This design was run with modified .lib files in place of the original ASAP7 PDK's. Gate delays, capacitances and power were changed (see the excerpt below), so these are not the results of the original ASAP7. The PDK's .lef, .gds and wire RC files are unchanged.

<file path="src/rtl/gray_down_counter_4b.sv">
// Cascadable 4-bit Gray-code down counter with binary preset, optional auto-reload,
// combinational borrow (tc) and a decoded binary view of the count.

module ms_dff (
    input  logic clk,
    input  logic ce,
    input  logic d,
    output logic q
);
    always_ff @(posedge clk) begin
        if (ce) q <= d;
    end
endmodule

module gray_down_counter_4b #(
    parameter bit         AUTO_RELOAD = 1'b0,
    parameter logic [3:0] RESET_VAL   = 4'b0000
) (
    input  logic       clk,
    input  logic       clr,
    input  logic       cten,
    input  logic       ld,
    input  logic [3:0] din,
    output logic [3:0] out,
    output logic [3:0] bin,
    output logic       tc
);
    logic [3:0] out_d;
    logic [3:0] rl_q, rl_d;
    logic [3:0] ld_g, dec_g, wrap_g, tgl;
    logic       par, zero;
    logic       s_rst, s_ld, s_dec, s_wrap, s_hold;

    assign ld_g = {din[3], din[3] ^ din[2], din[2] ^ din[1], din[1] ^ din[0]};
    assign zero = ~out[3] & ~out[2] & ~out[1] & ~out[0];

    // Reflected-Gray decrement: odd parity flips bit 0, even parity flips the bit
    // left of the lowest set bit. Zero has no such bit and is handled as underflow.
    assign par    = out[3] ^ out[2] ^ out[1] ^ out[0];
    assign tgl[0] = par;
    assign tgl[1] = ~par & out[0];
    assign tgl[2] = ~par & ~out[0] & out[1];
    assign tgl[3] = ~par & ~out[0] & ~out[1] & out[2];
    assign dec_g  = out ^ tgl;

    assign wrap_g = AUTO_RELOAD ? {rl_q[3], rl_q[3] ^ rl_q[2], rl_q[2] ^ rl_q[1], rl_q[1] ^ rl_q[0]}
                                : 4'b1000;

    // One-hot select terms encode the priority clr > ld > cten > hold.
    assign s_rst  = ~clr;
    assign s_ld   = clr & ld;
    assign s_dec  = clr & ~ld & cten & ~zero;
    assign s_wrap = clr & ~ld & cten & zero;
    assign s_hold = clr & ~ld & ~cten;

    assign out_d = ({4{s_rst}}  & RESET_VAL)
                 | ({4{s_ld}}   & ld_g)
                 | ({4{s_dec}}  & dec_g)
                 | ({4{s_wrap}} & wrap_g)
                 | ({4{s_hold}} & out);

    assign rl_d = ({4{s_ld}} & din) | ({4{clr & ~ld}} & rl_q);

    genvar i;
    generate
        for (i = 0; i < 4; i++) begin : g_bit
            ms_dff u_cnt (.clk(clk), .ce(1'b1), .d(out_d[i]), .q(out[i]));
            ms_dff u_rl  (.clk(clk), .ce(1'b1), .d(rl_d[i]),  .q(rl_q[i]));
        end
    endgenerate

    assign bin[3] = out[3];
    assign bin[2] = out[3] ^ out[2];
    assign bin[1] = out[3] ^ out[2] ^ out[1];
    assign bin[0] = out[3] ^ out[2] ^ out[1] ^ out[0];

    assign tc = zero & cten & ~ld & clr;
endmodule

</file>
<file path="config.mk">
export PLATFORM = asap7
export DESIGN_NAME = gray_down_counter_4b
export DESIGN_NICKNAME = d
export VERILOG_FILES = /design/src/rtl/gray_down_counter_4b.sv
export SDC_FILE = /design/constraint.sdc
export NUM_CORES = 1
export LEC_CHECK = 0
export BUFFER_PORTS_ARGS = -buffer_cell BUFx4_ASAP7_75t_R
export CORE_AREA = 1 1 5.1 5.3
export CORNER = TC
export CTS_BUF_LIST = BUFx8_ASAP7_75t_R
export CTS_CLUSTER_SIZE = 16
export DETAILED_ROUTE_END_ITERATION = 16
export DIE_AREA = 0 0 6.1 6.3
export PLACE_DENSITY = 0.65
export SLEW_MARGIN = 30
export SYNTH_ARGS = -nofsm -noshare
export SYNTH_HDL_FRONTEND = slang
export SYNTH_SLANG_ARGS = --single-unit
export TC_NLDM_LIB_FILES = /design/modified/asap7sc7p5t_AO_RVT_TT_nldm_211120.lib /design/modified/asap7sc7p5t_INVBUF_RVT_TT_nldm_220122.lib /design/modified/asap7sc7p5t_OA_RVT_TT_nldm_211120.lib /design/modified/asap7sc7p5t_SIMPLE_RVT_TT_nldm_211120.lib /design/modified/asap7sc7p5t_SEQ_RVT_TT_nldm_220123.lib
export TNS_END_PERCENT = 50
</file>
<file path="constraint.sdc">
# times in ps, capacitances in fF
create_clock -name clk -period 230 [get_ports clk]
set_clock_uncertainty 15 [all_clocks]
set_input_delay 23 -clock clk [delete_from_list [all_inputs] [get_ports clk]]
set_output_delay 23 -clock clk [all_outputs]
set_load 1 [all_outputs]
</file>
<file path="asap7_excerpts/config.mk">
# From asap7/config.mk (excerpt)
# The design's config.mk overrides what is set with ?=.
export DONT_USE_CELLS          = *x1p*_ASAP7* *xp*_ASAP7*
export DONT_USE_CELLS          += SDF* ICG*
export IO_PLACER_H             ?= M4
export IO_PLACER_V             ?= M5
export MIN_ROUTING_LAYER       ?= M2
export MIN_CLK_ROUTING_LAYER   ?= M4
export MAX_ROUTING_LAYER       ?= M7
</file>
<file path="asap7_excerpts/tech.lef">
# From asap7/lef/asap7_tech_1x_201209.lef (excerpt)
LAYER M1
  TYPE ROUTING ;
  DIRECTION VERTICAL ;
  PITCH 0.036 ;
  WIDTH 0.018 ;
END M1
LAYER M2
  TYPE ROUTING ;
  DIRECTION HORIZONTAL ;
  WIDTH 0.018 ;
  PITCH 0.045 0.036 ;
END M2
LAYER M3
  TYPE ROUTING ;
  DIRECTION VERTICAL ;
  PITCH 0.036 ;
  WIDTH 0.018 ;
END M3
LAYER M4
  TYPE ROUTING ;
  DIRECTION HORIZONTAL ;
  PITCH 0.048 ;
  WIDTH 0.024 ;
END M4
LAYER M5
  TYPE ROUTING ;
  DIRECTION VERTICAL ;
  PITCH 0.048 ;
  WIDTH 0.024 ;
END M5
LAYER M6
  TYPE ROUTING ;
  DIRECTION HORIZONTAL ;
  PITCH 0.064 ;
  WIDTH 0.032 ;
END M6
LAYER M7
  TYPE ROUTING ;
  DIRECTION VERTICAL ;
  PITCH 0.064 ;
  WIDTH 0.032 ;
  TYPE ROUTING ;
  DIRECTION VERTICAL ;
END M7
# From asap7/lef/asap7sc7p5t_28_R_1x_220121a.lef (excerpt)
SITE asap7sc7p5t
  CLASS CORE ;
  SIZE 0.054 BY 0.270 ;
END asap7sc7p5t
</file>
<file path="asap7_excerpts/setRC.tcl">
# From asap7/setRC.tcl (excerpt)
# kohm/um and fF/um, for estimates until the routed wires are extracted.
set_layer_rc -layer M2 -resistance 4.62311E-02 -capacitance 1.84542E-01
set_layer_rc -layer M3 -resistance 3.63251E-02 -capacitance 1.53955E-01
set_layer_rc -layer M4 -resistance 2.03083E-02 -capacitance 1.89434E-01
set_layer_rc -layer M5 -resistance 1.93005E-02 -capacitance 1.71593E-01
set_layer_rc -layer M6 -resistance 1.18619E-02 -capacitance 1.76146E-01
set_layer_rc -layer M7 -resistance 1.25311E-02 -capacitance 1.47030E-01
set_wire_rc -signal -resistance 3.23151E-02 -capacitance 1.73323E-01
set_wire_rc -clock -resistance 5.13971E-02 -capacitance 1.44549E-01
</file>
<file path="asap7_excerpts/modified/cells.lib">
/* Modified .lib (not the original ASAP7 values) */
/* An excerpt, not the whole library; the values are the modified ones that the flow read. Cells:
   for some kinds of gate, the type with the most total area after synthesis of run 1. Some cells of
   the worst setup path after layout of run 1 are included. Delay tables are given for some arcs of
   that path, cut to the rows and columns near its slews and loads. Where several tables fit an
   arc's edges, the slowest sets its delay; tables that set no delay on this path are left out.
   Further tables are examples, with their first few index points only. All files have the units and
   conditions of the first. Everything else is left out. */
/* /design/modified/asap7sc7p5t_AO_RVT_TT_nldm_211120.lib (modified) */
library (asap7sc7p5t_AO_RVT_TT_nldm_211120) {
  delay_model : table_lookup;
  capacitive_load_unit (1,ff);
  leakage_power_unit : "1pW";
  time_unit : "1ps";
  voltage_unit : "1V";
  nom_voltage : 0.7;
  lu_table_template (delay_template_7x7_x1) {
    variable_1 : input_net_transition;
    variable_2 : total_output_net_capacitance;
  }
  cell (AO32x1_ASAP7_75t_R) {
    area : 0.11664;
    leakage_power () {
      value : 167.717;
    }
    pin (Y) {
      direction : output;
      function : "(A1 * A2 * A3) + (B1 * B2)";
      max_capacitance : 46.08;
      timing () {
        related_pin : "A1";
        timing_sense : positive_unate;
        timing_type : combinational;
        cell_rise (delay_template_7x7_x1) {
          index_1 ("5, 10");
          index_2 ("0.72, 1.44, 2.88");
          values ( \
            "17.4319, 20.3231, 25.3885", \
            "18.4507, 21.3841, 26.4477" \
          );
        }
      }
    }
    pin (A1) {
      direction : input;
      capacitance : 0.658143;
      rise_capacitance : 0.653049;
      fall_capacitance : 0.658143;
    }
    pin (A2) {
      direction : input;
      capacitance : 0.546102;
      rise_capacitance : 0.546102;
      fall_capacitance : 0.541268;
    }
    pin (A3) {
      direction : input;
      capacitance : 0.609578;
      rise_capacitance : 0.609578;
      fall_capacitance : 0.603977;
    }
    pin (B1) {
      direction : input;
      capacitance : 0.580397;
      rise_capacitance : 0.580397;
      fall_capacitance : 0.580378;
    }
    pin (B2) {
      direction : input;
      capacitance : 0.525484;
      rise_capacitance : 0.525484;
      fall_capacitance : 0.518071;
    }
  }
}
/* /design/modified/asap7sc7p5t_INVBUF_RVT_TT_nldm_220122.lib (modified) */
library (asap7sc7p5t_INVBUF_RVT_TT_nldm_211120) {
  lu_table_template (delay_template_7x7_x1) {
    variable_1 : input_net_transition;
    variable_2 : total_output_net_capacitance;
  }
  power_lut_template (power_template_7x7_x1) {
    variable_1 : input_transition_time;
    variable_2 : total_output_net_capacitance;
  }
  cell (BUFx2_ASAP7_75t_R) {
    area : 0.0729;
    leakage_power () {
      value : 155.526;
    }
    pin (Y) {
      direction : output;
      function : "A";
      max_capacitance : 92.16;
      internal_power () {
        related_pin : "A";
        rise_power (power_template_7x7_x1) {
          index_1 ("5, 10");
          index_2 ("1.44, 2.88, 5.76");
          values ( \
            "0.189434, 0.198493, 0.206674", \
            "0.185461, 0.193768, 0.203032" \
          );
        }
      }
    }
    pin (A) {
      direction : input;
      capacitance : 0.747991;
      rise_capacitance : 0.747991;
      fall_capacitance : 0.747922;
    }
  }
  cell (BUFx4f_ASAP7_75t_R) {
    area : 0.11664;
    pin (Y) {
      direction : output;
      function : "A";
      max_capacitance : 184.32;
      timing () {
        related_pin : "A";
        timing_sense : positive_unate;
        timing_type : combinational;
        cell_fall (delay_template_7x7_x1) {
          index_1 ("5, 10, 20");
          index_2 ("2.88, 5.76, 11.52");
          values ( \
            "17.5583, 20.5875, 25.786", \
            "19.3682, 22.2991, 27.5197", \
            "22.941, 25.9408, 31.1485" \
          );
        }
      }
    }
    pin (A) {
      direction : input;
      capacitance : 1.40587;
      rise_capacitance : 1.40587;
      fall_capacitance : 1.40525;
    }
  }
  cell (INVx1_ASAP7_75t_R) {
    area : 0.04374;
    leakage_power () {
      value : 97.2017;
    }
    pin (Y) {
      direction : output;
      function : "!A";
      max_capacitance : 46.08;
      timing () {
        related_pin : "A";
        timing_sense : negative_unate;
        timing_type : combinational;
        cell_rise (delay_template_7x7_x1) {
          index_1 ("5, 10");
          index_2 ("0.72, 1.44");
          values ( \
            "5.38758, 7.67618", \
            "6.7855, 9.0604" \
          );
        }
      }
    }
    pin (A) {
      direction : input;
      capacitance : 0.657124;
      rise_capacitance : 0.657124;
      fall_capacitance : 0.656826;
    }
  }
}
/* /design/modified/asap7sc7p5t_OA_RVT_TT_nldm_211120.lib (modified) */
library (asap7sc7p5t_OA_RVT_TT_nldm_211120) {
  lu_table_template (delay_template_7x7_x1) {
    variable_1 : input_net_transition;
    variable_2 : total_output_net_capacitance;
  }
  cell (OA211x2_ASAP7_75t_R) {
    area : 0.11664;
    leakage_power () {
      value : 164.784;
    }
    pin (Y) {
      direction : output;
      function : "(A1 * B * C) + (A2 * B * C)";
      max_capacitance : 92.16;
      timing () {
        related_pin : "A1";
        timing_sense : positive_unate;
        timing_type : combinational;
        cell_rise (delay_template_7x7_x1) {
          index_1 ("5, 10");
          index_2 ("1.44, 2.88, 5.76");
          values ( \
            "16.6715, 19.3247, 23.7544", \
            "17.5644, 20.2209, 24.6454" \
          );
        }
      }
    }
    pin (A1) {
      direction : input;
      capacitance : 0.580829;
      rise_capacitance : 0.574916;
      fall_capacitance : 0.580829;
    }
    pin (A2) {
      direction : input;
      capacitance : 0.615121;
      rise_capacitance : 0.614815;
      fall_capacitance : 0.615121;
    }
    pin (B) {
      direction : input;
      capacitance : 0.468636;
      rise_capacitance : 0.468636;
      fall_capacitance : 0.461183;
    }
    pin (C) {
      direction : input;
      capacitance : 0.4813;
      rise_capacitance : 0.4813;
      fall_capacitance : 0.471069;
    }
  }
}
/* /design/modified/asap7sc7p5t_SIMPLE_RVT_TT_nldm_211120.lib (modified) */
library (asap7sc7p5t_SIMPLE_RVT_TT_nldm_211120) {
  lu_table_template (delay_template_7x7_x1) {
    variable_1 : input_net_transition;
    variable_2 : total_output_net_capacitance;
  }
  power_lut_template (power_template_7x7_x1) {
    variable_1 : input_transition_time;
    variable_2 : total_output_net_capacitance;
  }
  cell (AND5x1_ASAP7_75t_R) {
    area : 0.11664;
    leakage_power () {
      value : 143.953;
    }
    pin (Y) {
      direction : output;
      function : "(A * B * C * D * E)";
      max_capacitance : 368.64;
      timing () {
        related_pin : "A";
        timing_sense : positive_unate;
        timing_type : combinational;
        cell_rise (delay_template_7x7_x1) {
          index_1 ("5, 10, 20");
          index_2 ("5.76, 11.52, 23.04");
          values ( \
            "44.6018, 63.6629, 100.655", \
            "45.5009, 64.5506, 101.575", \
            "47.3701, 66.4468, 103.444" \
          );
        }
      }
    }
    pin (A) {
      direction : input;
      capacitance : 0.757717;
      rise_capacitance : 0.754908;
      fall_capacitance : 0.757717;
    }
    pin (B) {
      direction : input;
      capacitance : 0.687463;
      rise_capacitance : 0.687463;
      fall_capacitance : 0.671761;
    }
    pin (C) {
      direction : input;
      capacitance : 0.686099;
      rise_capacitance : 0.686099;
      fall_capacitance : 0.668682;
    }
    pin (D) {
      direction : input;
      capacitance : 0.688214;
      rise_capacitance : 0.688214;
      fall_capacitance : 0.669242;
    }
    pin (E) {
      direction : input;
      capacitance : 0.742385;
      rise_capacitance : 0.742385;
      fall_capacitance : 0.721939;
    }
  }
  cell (NAND2x1_ASAP7_75t_R) {
    area : 0.08748;
    leakage_power () {
      value : 151.451;
    }
    pin (Y) {
      direction : output;
      function : "(!A) + (!B)";
      max_capacitance : 46.08;
      timing () {
        related_pin : "A";
        timing_sense : negative_unate;
        timing_type : combinational;
        cell_rise (delay_template_7x7_x1) {
          index_1 ("5, 10, 20");
          index_2 ("0.72, 1.44, 2.88");
          values ( \
            "10.5846, 13.6081, 19.5053", \
            "12.3343, 15.4571, 21.3345", \
            "16.0657, 19.1296, 25.0799" \
          );
        }
      }
    }
    pin (A) {
      direction : input;
      capacitance : 1.39616;
      rise_capacitance : 1.39616;
      fall_capacitance : 1.3451;
    }
    pin (B) {
      direction : input;
      capacitance : 1.39637;
      rise_capacitance : 1.39427;
      fall_capacitance : 1.39637;
    }
  }
  cell (NOR2x1_ASAP7_75t_R) {
    area : 0.08748;
    leakage_power () {
      value : 149.354;
    }
    pin (Y) {
      direction : output;
      function : "(!A * !B)";
      max_capacitance : 46.08;
      timing () {
        related_pin : "A";
        timing_sense : negative_unate;
        timing_type : combinational;
        cell_rise (delay_template_7x7_x1) {
          index_1 ("5, 10, 20");
          index_2 ("0.72, 1.44, 2.88");
          values ( \
            "7.31197, 9.52236, 13.8769", \
            "8.49657, 10.7244, 15.1015", \
            "10.3774, 12.8564, 17.257" \
          );
        }
      }
    }
    pin (A) {
      direction : input;
      capacitance : 1.24169;
      rise_capacitance : 1.19504;
      fall_capacitance : 1.24169;
    }
    pin (B) {
      direction : input;
      capacitance : 1.2613;
      rise_capacitance : 1.2613;
      fall_capacitance : 1.25824;
    }
  }
  cell (OR3x1_ASAP7_75t_R) {
    area : 0.08748;
    leakage_power () {
      value : 140.277;
    }
    pin (Y) {
      direction : output;
      function : "(A) + (B) + (C)";
      max_capacitance : 46.08;
      timing () {
        related_pin : "A";
        timing_sense : positive_unate;
        timing_type : combinational;
        cell_rise (delay_template_7x7_x1) {
          index_1 ("5, 10");
          index_2 ("0.72, 1.44, 2.88");
          values ( \
            "15.6995, 19.3107, 26.1732", \
            "17.6769, 21.2812, 28.1546" \
          );
        }
      }
    }
    pin (A) {
      direction : input;
      capacitance : 0.786707;
      rise_capacitance : 0.786707;
      fall_capacitance : 0.783918;
    }
    pin (B) {
      direction : input;
      capacitance : 0.735572;
      rise_capacitance : 0.720518;
      fall_capacitance : 0.735572;
    }
    pin (C) {
      direction : input;
      capacitance : 0.735953;
      rise_capacitance : 0.719494;
      fall_capacitance : 0.735953;
    }
  }
  cell (XNOR2x1_ASAP7_75t_R) {
    area : 0.17496;
    pin (Y) {
      direction : output;
      function : "(A * B) + (!A * !B)";
      max_capacitance : 46.08;
      timing () {
        related_pin : "B";
        timing_sense : positive_unate;
        timing_type : combinational;
        when : "A";
        cell_fall (delay_template_7x7_x1) {
          index_1 ("10, 20");
          index_2 ("1.44, 2.88");
          values ( \
            "20.9489, 25.2739", \
            "24.367, 28.6804" \
          );
        }
      }
    }
    pin (A) {
      direction : input;
      capacitance : 1.47397;
      rise_capacitance : 1.44177;
      fall_capacitance : 1.47397;
    }
    pin (B) {
      direction : input;
      capacitance : 1.47086;
      rise_capacitance : 1.46028;
      fall_capacitance : 1.47086;
    }
  }
  cell (XNOR2x2_ASAP7_75t_R) {
    area : 0.16038;
    pin (Y) {
      direction : output;
      function : "(A * B) + (!A * !B)";
      max_capacitance : 92.16;
      timing () {
        related_pin : "B";
        timing_sense : negative_unate;
        timing_type : combinational;
        when : "!A";
        cell_fall (delay_template_7x7_x1) {
          index_1 ("10, 20, 40");
          index_2 ("1.44, 2.88");
          values ( \
            "34.5447, 38.0566", \
            "37.0911, 40.6265", \
            "40.8969, 44.4277" \
          );
        }
      }
    }
    pin (A) {
      direction : input;
      capacitance : 0.943475;
      rise_capacitance : 0.939341;
      fall_capacitance : 0.943475;
    }
    pin (B) {
      direction : input;
      capacitance : 0.912138;
      rise_capacitance : 0.912138;
      fall_capacitance : 0.810697;
    }
  }
  cell (XOR2x2_ASAP7_75t_R) {
    area : 0.16038;
    leakage_power () {
      value : 301.512;
    }
    pin (Y) {
      direction : output;
      function : "(A * !B) + (!A * B)";
      max_capacitance : 92.16;
      timing () {
        related_pin : "B";
        timing_sense : negative_unate;
        timing_type : combinational;
        when : "A";
        cell_rise (delay_template_7x7_x1) {
          index_1 ("20, 40");
          index_2 ("1.44, 2.88, 5.76");
          values ( \
            "36.6072, 40.2836, 46.5975", \
            "42.3072, 46.0475, 52.3573" \
          );
        }
      }
      internal_power () {
        related_pin : "B";
        when : "!A";
        rise_power (power_template_7x7_x1) {
          index_1 ("5, 10");
          index_2 ("1.44, 2.88");
          values ( \
            "0.219845, 0.226721", \
            "0.216734, 0.223989" \
          );
        }
      }
    }
    pin (A) {
      direction : input;
      capacitance : 0.893212;
      rise_capacitance : 0.813973;
      fall_capacitance : 0.893212;
    }
    pin (B) {
      direction : input;
      capacitance : 0.94287;
      rise_capacitance : 0.94287;
      fall_capacitance : 0.935407;
    }
  }
}
/* /design/modified/asap7sc7p5t_SEQ_RVT_TT_nldm_220123.lib (modified) */
library (asap7sc7p5t_SEQ_RVT_TT_nldm_220123) {
  lu_table_template (delay_template_7x7) {
    variable_1 : input_net_transition;
    variable_2 : total_output_net_capacitance;
  }
  power_lut_template (passive_power_template_7x1) {
    variable_1 : input_transition_time;
  }
  cell (DFFHQNx1_ASAP7_75t_R) {
    area : 0.2916;
    leakage_power () {
      value : 275.684;
    }
    pin (QN) {
      direction : output;
      function : "IQN";
      max_capacitance : 46.08;
      timing () {
        related_pin : "CLK";
        timing_sense : non_unate;
        timing_type : rising_edge;
        cell_fall (delay_template_7x7) {
          index_1 ("5, 10");
          index_2 ("1.44, 2.88");
          values ( \
            "50.1228, 58.3555", \
            "51.8428, 60.0763" \
          );
        }
      }
    }
    pin (CLK) {
      direction : input;
      capacitance : 0.636146;
      rise_capacitance : 0.635786;
      fall_capacitance : 0.636146;
      internal_power () {
        when : "(!D * !QN)";
        fall_power (passive_power_template_7x1) {
          index_1 ("5, 10");
          values ( \
            "0.682866, 0.678782" \
          );
        }
      }
    }
    pin (D) {
      direction : input;
      capacitance : 0.748821;
      rise_capacitance : 0.748821;
      fall_capacitance : 0.744646;
    }
    ff (IQN,IQNN) {
      clocked_on : "CLK";
      next_state : "!D";
    }
  }
}
</file>
(results with the modified .lib)
# --- The excerpt's cells in the synthesized netlist of run 1 ---
synth_cell_usage:
  columns: ["cell_type", "n", "total_area_um2"]
  rows:
  - ["DFFHQNx1", 4, 1.166]
  - ["XOR2x2", 3, 0.481]
  - ["BUFx2", 6, 0.437]
  - ["AO32x1", 3, 0.350]
  - ["XNOR2x2", 2, 0.321]
  - ["INVx1", 5, 0.219]
  - ["NAND2x1", 2, 0.175]
  - ["OR3x1", 2, 0.175]
  - ["XNOR2x1", 1, 0.175]
  - ["AND5x1", 1, 0.117]
  - ["OA211x2", 1, 0.117]
  - ["NOR2x1", 1, 0.087]
  - ["other types (8)", 9, 1.064]
  - ["total", 40, 4.884]

# --- Cell delays on the worst setup path of the routed design of run 1 ---
# Loads are pin plus wire capacitance. Wire resistance can move a delay away from a plain table lookup.
layout_path_start:
  path_kind: "reg-to-output"
  launch_clk_at_ps: 41.1
layout_path_arcs:
  columns: ["cell_type", "pins", "edges", "wire_delay_in_ps", "input_transition_ps", "output_load_fF", "cell_delay_ps"]
  rows:
  - ["DFFHQNx1", "CLK to QN", "rise to fall", 0.0, 8.9, 1.88, 53.9]
  - ["XOR2x2", "B to Y", "fall to rise", 0.1, 28.4, 2.55, 41.7]
  - ["XNOR2x2", "B to Y", "rise to fall", 0.3, 17.1, 2.50, 38.9]
  - ["XNOR2x1", "B to Y", "fall to fall", 0.2, 15.5, 1.48, 22.9]
  - ["BUFx4f", "A to Y", "fall to fall", 0.1, 19.6, 1.10, 20.9]
layout_path_end:
  arrival_time_ps: 220.2
  t_required_ps: 192.0
  setup_slack_ps: -28.2

(results with the modified .lib)
==> flow_summary.ini, run 1 <==
[global_route]
grt_usage = 0.0377
grt_pass1_vias = 456
grt_pass1_wl_um = 173
grt_overflow = 0
grt_max_degree = 8

[final_layout]
final_core_util = 0.485
reg_top3 = g_bit.u_cnt.q x4
num-fill-cells = 92
area_delta_synth_final_pct = 63.0
drive_gt1_frac = 0.586
largest_reg_flops = 4
fin_area_um2 = 7.96
final_net_count = 68
largest_register = g_bit.u_cnt.q
n_antenna_cell = 0

[sta]
whs_ps = 1.16
rsz0062_at_grt = true
timing.final.crit_share = 1.12
worst_slew_pin_slew_ps = 53.6
max-slew-margin-rel = 0.833
period_needed_ps = 258
setup_violations = 2
max_freq_mhz = 3870
setup_ws_ps = -28.2
drv_slew = 0
hold_violations = 0

[placed_design]
routabilityCongestion = 0.457
dpl.hpwl_um = 84.5
pre_cts_ws_ps = 6.95
port-buffer-count = 16
placed_area_um2 = 7.13

[run]
cap_violations = 0

[worst_setup_path]
critical_path_class = register to output pin
cp_max_fo = 3
r2r-end = g_bit[0].u_cnt.q
r2r_cells = 4
arrival_ps = 220
startpoint_type = register
reg2reg_slack_ps = 34
worstPathRequired_ps = 192
end_kind = output pin
rr_startpoint = g_bit[3].u_cnt.q

[synthesis]
avgSynthCellArea_um2 = 0.122
synth-seq-cells = 4
yosysUniqueCellTypes = 20
synth_fp_nets = 48
ys_seq_area_frac = 0.239
syn_inst = 40
syn_area_um2 = 4.88
yosysWarnings = 1

[run_status]
violations = negative setup slack
outcome = finished, violations left

[drt]
wl_per_cell_um = 1.11
wirelength_um = 98
routed_via_density = 4.82
firstDrtPassIters = 2
num_vias = 424
drt_iter0_drc = 11
ant_nets = 0
drc = 0

[die]
initial_core_util = 0.298
io_pins = 17
dieArea_um2 = 38.4
dieWidth_um = 6.10
row_count = 15
die_h_um = 6.30
core_um2 = 16.4

[power_and_ir_drop]
power.leakage_nw = 8.79
vdd_drop_max_mv = 6.07
power_density_nw_per_um2 = 17600
power_mw = 0.140

[hold_path]
worstHoldStart = ld
holdPathStages = 2
holdPathEnd = g_bit[3].u_cnt.q
hold_class = input pin to register

[clock_tree]
clkSinkCount = 4
path_clk_slew_ps = 9
clkLatencyLatePin_ps = 41
cts_root_buffer = BUFx8
cts_made_buffers = 3
cts.htree.levels = 1
cts_tree = done
clk_path_buf_depth = 2
-- what timing repair did --
action / CTS / global route
endpoints found under the setup margin: 3 / 2
resized for setup: 4 / 0
pin swaps: 2 / 2
hold buffers: 2 / 0
hold endpoints to repair: 4 / 0
setup buffers: 1 / 0
-- cells by family (layout without fill, tap and decap cells) --
logic type             after synthesis  count (layout)  share of synthesized area
AO/OA/AOI/OAI                        9               9                      0.221
XOR/XNOR                             6               6                      0.200
buffers and inverters               12              30                      0.152
flip-flops                           4               4                      0.239
AND/OR/NAND/NOR                      9               9                      0.188
-- synth_stat cells, drive strengths merged --
library cell | instances | area (um2)
AO21 | 1 | 0.0875
NOR2 | 1 | 0.0875
BUF | 7 | 0.525
AO32 | 3 | 0.350
AND5 | 1 | 0.117
NAND2 | 2 | 0.175
XOR2 | 3 | 0.481
OAI21 | 1 | 0.117
DFFHQN | 4 | 1.17
OR3 | 2 | 0.175
INV | 5 | 0.219
OR2 | 1 | 0.117
XNOR2 | 3 | 0.496
AND3 | 1 | 0.0875
OA211 | 1 | 0.117
NAND3 | 1 | 0.160
AO22 | 3 | 0.408
-- final cells by class --
class                           instances  area, um2  share of cell area
Inverter                                5      0.219              0.0275
Clock buffer                            3      0.525              0.0659
Timing Repair Buffer                   22       2.19               0.275
Tap cell                               30      0.875               0.110
Sequential cell                         4       1.18               0.148
Multi-Input combinational cell         24       2.97               0.374
-- metrics by stage --
stage | cells | setup TNS [ps]
after floorplan | 40 | 0
after global placement | 82 | 0
after detailed placement | 82 | 0
after CTS | 88 | -54.0
after global routing | 88 | -61.7
final | 88 | -51.5
-- placed cells by master, fill, tap and decap left out, types with 2 or more instances in the layout --
cell type,netlist,routed
BUFx4,0,14
INVx1,5,5
BUFx3,1,4
AO32x1,3,3
XOR2x2,3,3
BUFx8,0,3
DFFHQNx1,4,3
OR3x1,2,2
XNOR2x2,2,2
NAND2x1,2,2
AO22x1,2,2
BUFx2,6,2
-- power breakdown --
part           internal [mW]  leakage, nW  switching [mW]
clock                 0.0478        0.817          0.0123
combinational         0.0305         6.82          0.0183
sequential            0.0282         1.15         0.00277
total                  0.107         8.79          0.0334
-- critical path: stages (launching register included) --
cell      delay, ps
DFFHQNx1         54
XOR2x2           42
XNOR2x2          39
XNOR2x1          23
BUFx4f           21
-- worst max path at each step --
stage | startpoint | to | slack, ps | depth (start not counted)
after floorplan | g_bit[3].u_cnt.q | bin[0] | 5 | 4
after global placement | g_bit[3].u_cnt.q | bin[0] | 9 | 4
after detailed placement | g_bit[3].u_cnt.q | bin[0] | 7 | 4
after CTS | g_bit[2].u_cnt.q | bin[0] | -30 | 4
after global routing | g_bit[3].u_cnt.q | bin[0] | -33 | 4
final | g_bit[3].u_cnt.q | bin[0] | -28 | 4
-- per-layer routing --
metal	routed length, um	global-route usage
M2	34	0.0739
M3	42	0.0602
M4	14	0.0344
M5	8	0.0218
M6	0	0
M7	0	0
Note: power is estimated with default switching activity, not from simulation.
==> run 2, diff against run 1 <==
--- a/config.mk
+++ b/config.mk
@@ -5,6 +5,7 @@
 export SDC_FILE = /design/constraint.sdc
 export NUM_CORES = 1
 export LEC_CHECK = 0
+export ABC_AREA = 1
 export BUFFER_PORTS_ARGS = -buffer_cell BUFx4_ASAP7_75t_R
 export CORE_AREA = 1 1 5.1 5.3
 export CORNER = TC
@@ -12,7 +13,7 @@
 export CTS_CLUSTER_SIZE = 16
 export DETAILED_ROUTE_END_ITERATION = 16
 export DIE_AREA = 0 0 6.1 6.3
-export PLACE_DENSITY = 0.65
+export PLACE_DENSITY = 0.82
 export SLEW_MARGIN = 30
 export SYNTH_ARGS = -nofsm -noshare
 export SYNTH_HDL_FRONTEND = slang
(results with the modified .lib)
==> run 2 against run 1 <==
Against the previous run:
- the flow still finishes with violations (negative setup slack)
- non-clock buffer count increased by 6
- final cell count increased by 43%
- count of clock-buffer cells in the layout unchanged
- core utilization increased by 21 points
- setup slack improved by 8.7 ps
- synthesized area increased by 53%
- combinational power increased by 31%
- synthesized cell count increased by 83%
- critical path type unchanged
- largest cell class unchanged
==> flow_summary.ini, run 2 <==
[run_status]
outcome = finished, violations left
violations = negative setup slack

[worst_setup_path]
critical_path_class = register to output pin
arrival_ps = 211
rr_startpoint = g_bit[2].u_cnt.q
crit_path_start = g_bit[2].u_cnt.q
r2r-end = g_bit[1].u_cnt.q
worstPathRequired_ps = 192
r2r_cells = 7
reg2reg_slack_ps = 6
endpoint = bin[0]
cp_max_fo = 6
end_kind = output pin
startpoint_type = register

[sta]
timing.final.crit_share = 1.08
setup_ws_ps = -19.4
max-slew-margin-rel = 0.800
hold_violations = 0
rsz0062_at_grt = true
drv_slew = 0
max_freq_mhz = 4010
worst_slew_pin_slew_ps = 64.1
whs_ps = 2.98
setup_violations = 6
period_needed_ps = 249
fin_tns_setup_ps = -74.3

[hold_path]
hold_class = input pin to register

[power_and_ir_drop]
power_density_nw_per_um2 = 13700
power_mw = 0.157
power.leakage_nw = 15.1
vdd_drop_max_mv = 3.65

[die]
io_pins = 17
die_h_um = 6.30
dieArea_um2 = 38.4
initial_core_util = 0.456
core_um2 = 16.4
row_count = 15
dieWidth_um = 6.10

[run]
cap_violations = 0

[final_layout]
area_delta_synth_final_pct = 53.4
final_common_cell = OAI21x1
reg_top3 = g_bit.u_cnt.q x4
seq_area_um2 = 1.21
num-fill-cells = 92
multi_input_area_um2 = 5.02
n_antenna_cell = 0
final_net_count = 106
mostFrequentLayoutCells = OAI21x1, INVx1, NOR2x1, BUFx3, BUFx4
largest_register = g_bit.u_cnt.q
drive_gt1_frac = 0.500
largest_reg_flops = 4

[global_route]
grt_overflow = 0
grt_pass1_vias = 625
grt_usage = 0.0525
grt_max_degree = 7
grt_pass1_wl_um = 249

[synthesis]
syn_area_um2 = 7.48
yosys.area_share.xor_xnor = 0
synthTopCellsByCount = OAI21x1, NOR2x1, INVx1
synthFlopType = DFFHQNx1
yosysUniqueCellTypes = 18
synth_fp_nets = 81
synth_comb_area_leader = simple AND/OR/NAND/NOR gates
ys_seq_area_frac = 0.156
synth_fa_ha_area_frac = 0
syn_inst = 73
synth.most_common_cell = OAI21x1
synth_area_leaders = OAI21x1, DFFHQNx1, NOR2x1
synth-seq-cells = 4
synth_top_cell_by_area = OAI21x1
synth.top_cell.area_share = 0.234
synth_compound_area_frac = 0.312
synth-async-reset-ratio = 0
synthSimpleGateAreaFrac = 0.327
yosysWarnings = 1
avgSynthCellArea_um2 = 0.102

[drt]
drt_iter0_drc = 12
firstDrtPassIters = 2
ant_nets = 0
num_vias = 599
drc = 0
routed_via_density = 4.75
wl_per_cell_um = 1.06
wirelength_um = 134

[clock_tree]
clk_path_buf_depth = 2
cts_root_buffer = BUFx8
path_clk_slew_ps = 9
cts_tree = done
cts_made_buffers = 3
clkLatencyLatePin_ps = 41
cts.htree.levels = 1
clkSinkCount = 4

[placed_design]
dpl.hpwl_um = 106
port-buffer-count = 16
routabilityCongestion = 0.486
==> run 2: changes by cell type after synthesis, moves of 3 or more <==
cell     change
AND2x2       +3
XOR2x2       -3
OAI21x1     +14
INVx1        +6
AOI21x1      +5
AO32x1       -3
NOR2x1      +11
==> run 2: worst max-delay path, stage by stage, from the launching register on <==
cell and delay, ps:
DFFHQNx2 84, NOR2x1 27, OAI21x1 14, AOI21x1 16, NOR2x2 10, BUFx6f 17
==> run 2: where the power goes <==
group | total [mW] | switching [mW] | internal (mW)
clock network | 0.0600 | 0.0122 | 0.0478
logic | 0.0639 | 0.0311 | 0.0328
registers | 0.0329 | 0.00508 | 0.0278
==> run 2: routing by layer <==
metal  GRT usage  wire, um  up-vias
M3         0.103        69       24
M7             0         0        -
M1             -         -      267
M5        0.0326         5        0
M6             0         0        0
M2        0.0949        45      302
M4        0.0275        14        6
==> run 2: repair_timing <==
action	CTS	global route
pin swaps	10	2
hold buffers	0	0
setup buffers	6	1
endpoints found under the setup margin	4	6
cloned	0	0
resized for setup	22	0
==> run 2: cell families after synthesis <==
| kind of cell | after synthesis |
|---|---|
| AOI/OAI and AO/OA | 20 |
| buffers and inverters | 24 |
| DFF | 4 |
| and+or+nand+nor | 25 |
==> run 2: through the flow <==
stage / cell area [um2] / instances / utilization / worst slack [ps]
finish: 11.5 / 126 / 0.700 / -19.4
global route: 11.5 / 126 / 0.700 / -25.0
CTS: 11.4 / 125 / 0.694 / -18.9
detailed placement: 9.72 / 116 / 0.593 / 9.94
global placement: 9.72 / 116 / 0.593 / 10.8
floorplan: 7.48 / 73 / - / 27.1
==> run 2: area by class of cell <==
class                      instances  area share
sequential                         4       0.105
timing repair buffer              28       0.262
inverter                          16      0.0737
tap                               30      0.0762
multi-input combinational         45       0.437
clock buffer                       3      0.0457
==> run 2: worst min-delay path by stage <==
| stage | startpoint | end | slack [ps] | cells after the start |
|---|---|---|---|---|
| floorplan | clr | g_bit[3].u_cnt.q | 20 | 3 |
| global placement | din[3] | g_bit[3].u_cnt.q | 50 | 4 |
| detailed placement | din[3] | g_bit[3].u_cnt.q | 50 | 4 |
| CTS | din[3] | g_bit[3].u_cnt.q | 3 | 4 |
| global route | din[3] | g_bit[3].u_cnt.q | 5 | 4 |
| finish | din[3] | g_bit[3].u_cnt.q | 3 | 4 |
==> run 3, diff against run 2 <==
--- a/config.mk
+++ b/config.mk
@@ -13,7 +13,7 @@
 export CTS_CLUSTER_SIZE = 16
 export DETAILED_ROUTE_END_ITERATION = 16
 export DIE_AREA = 0 0 6.1 6.3
-export PLACE_DENSITY = 0.82
+export PLACE_DENSITY = 0.72
 export SLEW_MARGIN = 30
 export SYNTH_ARGS = -nofsm -noshare
 export SYNTH_HDL_FRONTEND = slang
(results with the modified .lib)
==> run 3 against run 2 <==
Against the previous run:
- the flow still finishes with violations (negative setup slack)
- sequential share of layout area shrank 0.15 points
- clock power hardly changed
- core utilization is 0.98 points higher
- wire length grew 2.2%
- register-to-register slack gained 24 ps
- sequential power decreased by 2%
- combinational power is 2% higher
- critical endpoint unchanged
- worst hold slack improved by 0.31 ps
- largest cell class unchanged
- non-clock buffer count is 1 higher
- power is 0.30% higher
- largest power group unchanged
- global-route usage down 0.097 points
- flip-flop and latch count unchanged
==> flow_summary.ini, run 3 (synthesis gave the netlist of run 2 again) <==
[run_status]
outcome = finished, violations left
violations = negative setup slack

[drt]
drt_iter0_drc = 0
drc = 0
firstDrtPassIters = 1
routed-wl-m3_um = 70
num_vias = 636
wirelength_um = 137
wl_m2_um = 45
routed_via_density = 5.01
ant_nets = 0
route.m4.wl_um = 16
wl_per_cell_um = 1.08

[sta]
fin_tns_setup_ps = -71.6
period_needed_ps = 248
max_freq_mhz = 4020
setup_ws_ps = -18.5
drv_slew = 0
rsz0062_at_grt = true
hold_violations = 0
max-slew-margin-rel = 0.804
worst_slew_pin_slew_ps = 62.7
timing.final.crit_share = 1.08
setup_violations = 6

[global_route]
grt_pass1_wl_um = 249
grt_usage = 0.0515
grt_overflow = 0
grt_pass1_vias = 673
grt_max_degree = 7

[die]
row_count = 15
initial_core_util = 0.456
dieArea_um2 = 38.4
die_h_um = 6.30
dieWidth_um = 6.10
io_pins = 17
core_um2 = 16.4

[power_and_ir_drop]
vdd_drop_max_mv = 3.90
power.leakage_nw = 15.6
power_density_nw_per_um2 = 13500
power_mw = 0.157

[worst_setup_path]
startpoint_type = register
arrival_ps = 210
end_kind = output pin
critical_path_class = register to output pin
cp_max_fo = 5
worstPathRequired_ps = 192

[clock_tree]
cts.htree.levels = 1
cts_made_buffers = 3
clkLatencyLatePin_ps = 41
cts_tree = done
clk_path_buf_depth = 2
clkSinkCount = 4
path_clk_slew_ps = 9
cts_root_buffer = BUFx8
cts-hold-fix-buffers = 0

[final_layout]
drive_gt1_frac = 0.495
final_core_util = 0.709
seq_area_um2 = 1.21
final_common_cell = OAI21x1
num-fill-cells = 98
reg_top3 = g_bit.u_cnt.q x4
n_antenna_cell = 0
multi_input_area_um2 = 4.96
area_delta_synth_final_pct = 55.5
largest_register = g_bit.u_cnt.q
final_net_count = 107
largest_reg_flops = 4
layout.cells.non_filler = 127
mostFrequentLayoutCells = OAI21x1, INVx1, NOR2x1, BUFx4, BUFx3

[placed_design]
routabilityCongestion = 0.478
dpl.hpwl_um = 111
pre_cts_ws_ps = 10.1
port-buffer-count = 16
dp.cells = 116

[hold_path]
hold_class = input pin to register

[run]
cap_violations = 0
## run 3: cell count changes in the layout (fill, tap and decap cells not counted)
cell	change
INVx4	+1
INVx3	-1
NOR2x1	-1
NAND2x1	+2
BUFx6f	+2
NAND2x2	-2
BUFx3	-1
NOR2x2	+1
## run 3: per-layer routing
metal  GRT usage  vias to the layer above  share of wire
M7             0                        -              0
M6             0                        0              0
M5        0.0272                        0          0.036
M4        0.0275                        7           0.12
M3         0.108                       28           0.51
M2        0.0877                      331           0.33
M1             -                      270              -
## run 3: final timing paths
check	from	slack [ps]	end	depth (start not counted)
setup / recovery	g_bit[3].u_cnt.q	-18	bin[0]	6
hold / removal	din[3]	3	g_bit[3].u_cnt.q	4
setup reg to reg	g_bit[3].u_cnt.q	30	g_bit[3].u_cnt.q	6
hold reg to reg	g_bit[0].u_cnt.q	67	g_bit[1].u_cnt.q	3
## run 3: stage by stage
step	cell area, um2	hold WS [ps]
floorplan	7.48	19.8
global placement	9.78	49.7
detailed placement	9.78	49.8
CTS	11.6	3.31
global route	11.6	3.93
finish	11.6	3.29
## run 3: power by group
group          internal (mW)  switching, mW  total [mW]
Sequential            0.0278        0.00436      0.0322
Clock                 0.0478         0.0121      0.0599
Combinational         0.0334         0.0318      0.0652
Total                  0.109         0.0483       0.157
## run 3: layout make-up
type	instances	area share
well taps	30	0.0752
repair buffers	29	0.276
inverters	16	0.0739
flip-flops and latches	4	0.104
clock buffers	3	0.0451
multi-input cells	45	0.426
## run 3: worst max-delay path: stages (launching register included)
cell and delay, ps:
DFFHQNx2 81, INVx2 16, NOR2x1 14, OAI21x1 17, AOI21x1 14, NOR2x2 10, BUFx6f 15
## run 3: repair_timing
| item | CTS | global route |
|---|---|---|
| resized for setup | 24 | 0 |
| cloned | 0 | 0 |
| setup endpoints to repair | 4 | 6 |
| setup buffers | 8 | 0 |
| pin swaps | 7 | 2 |
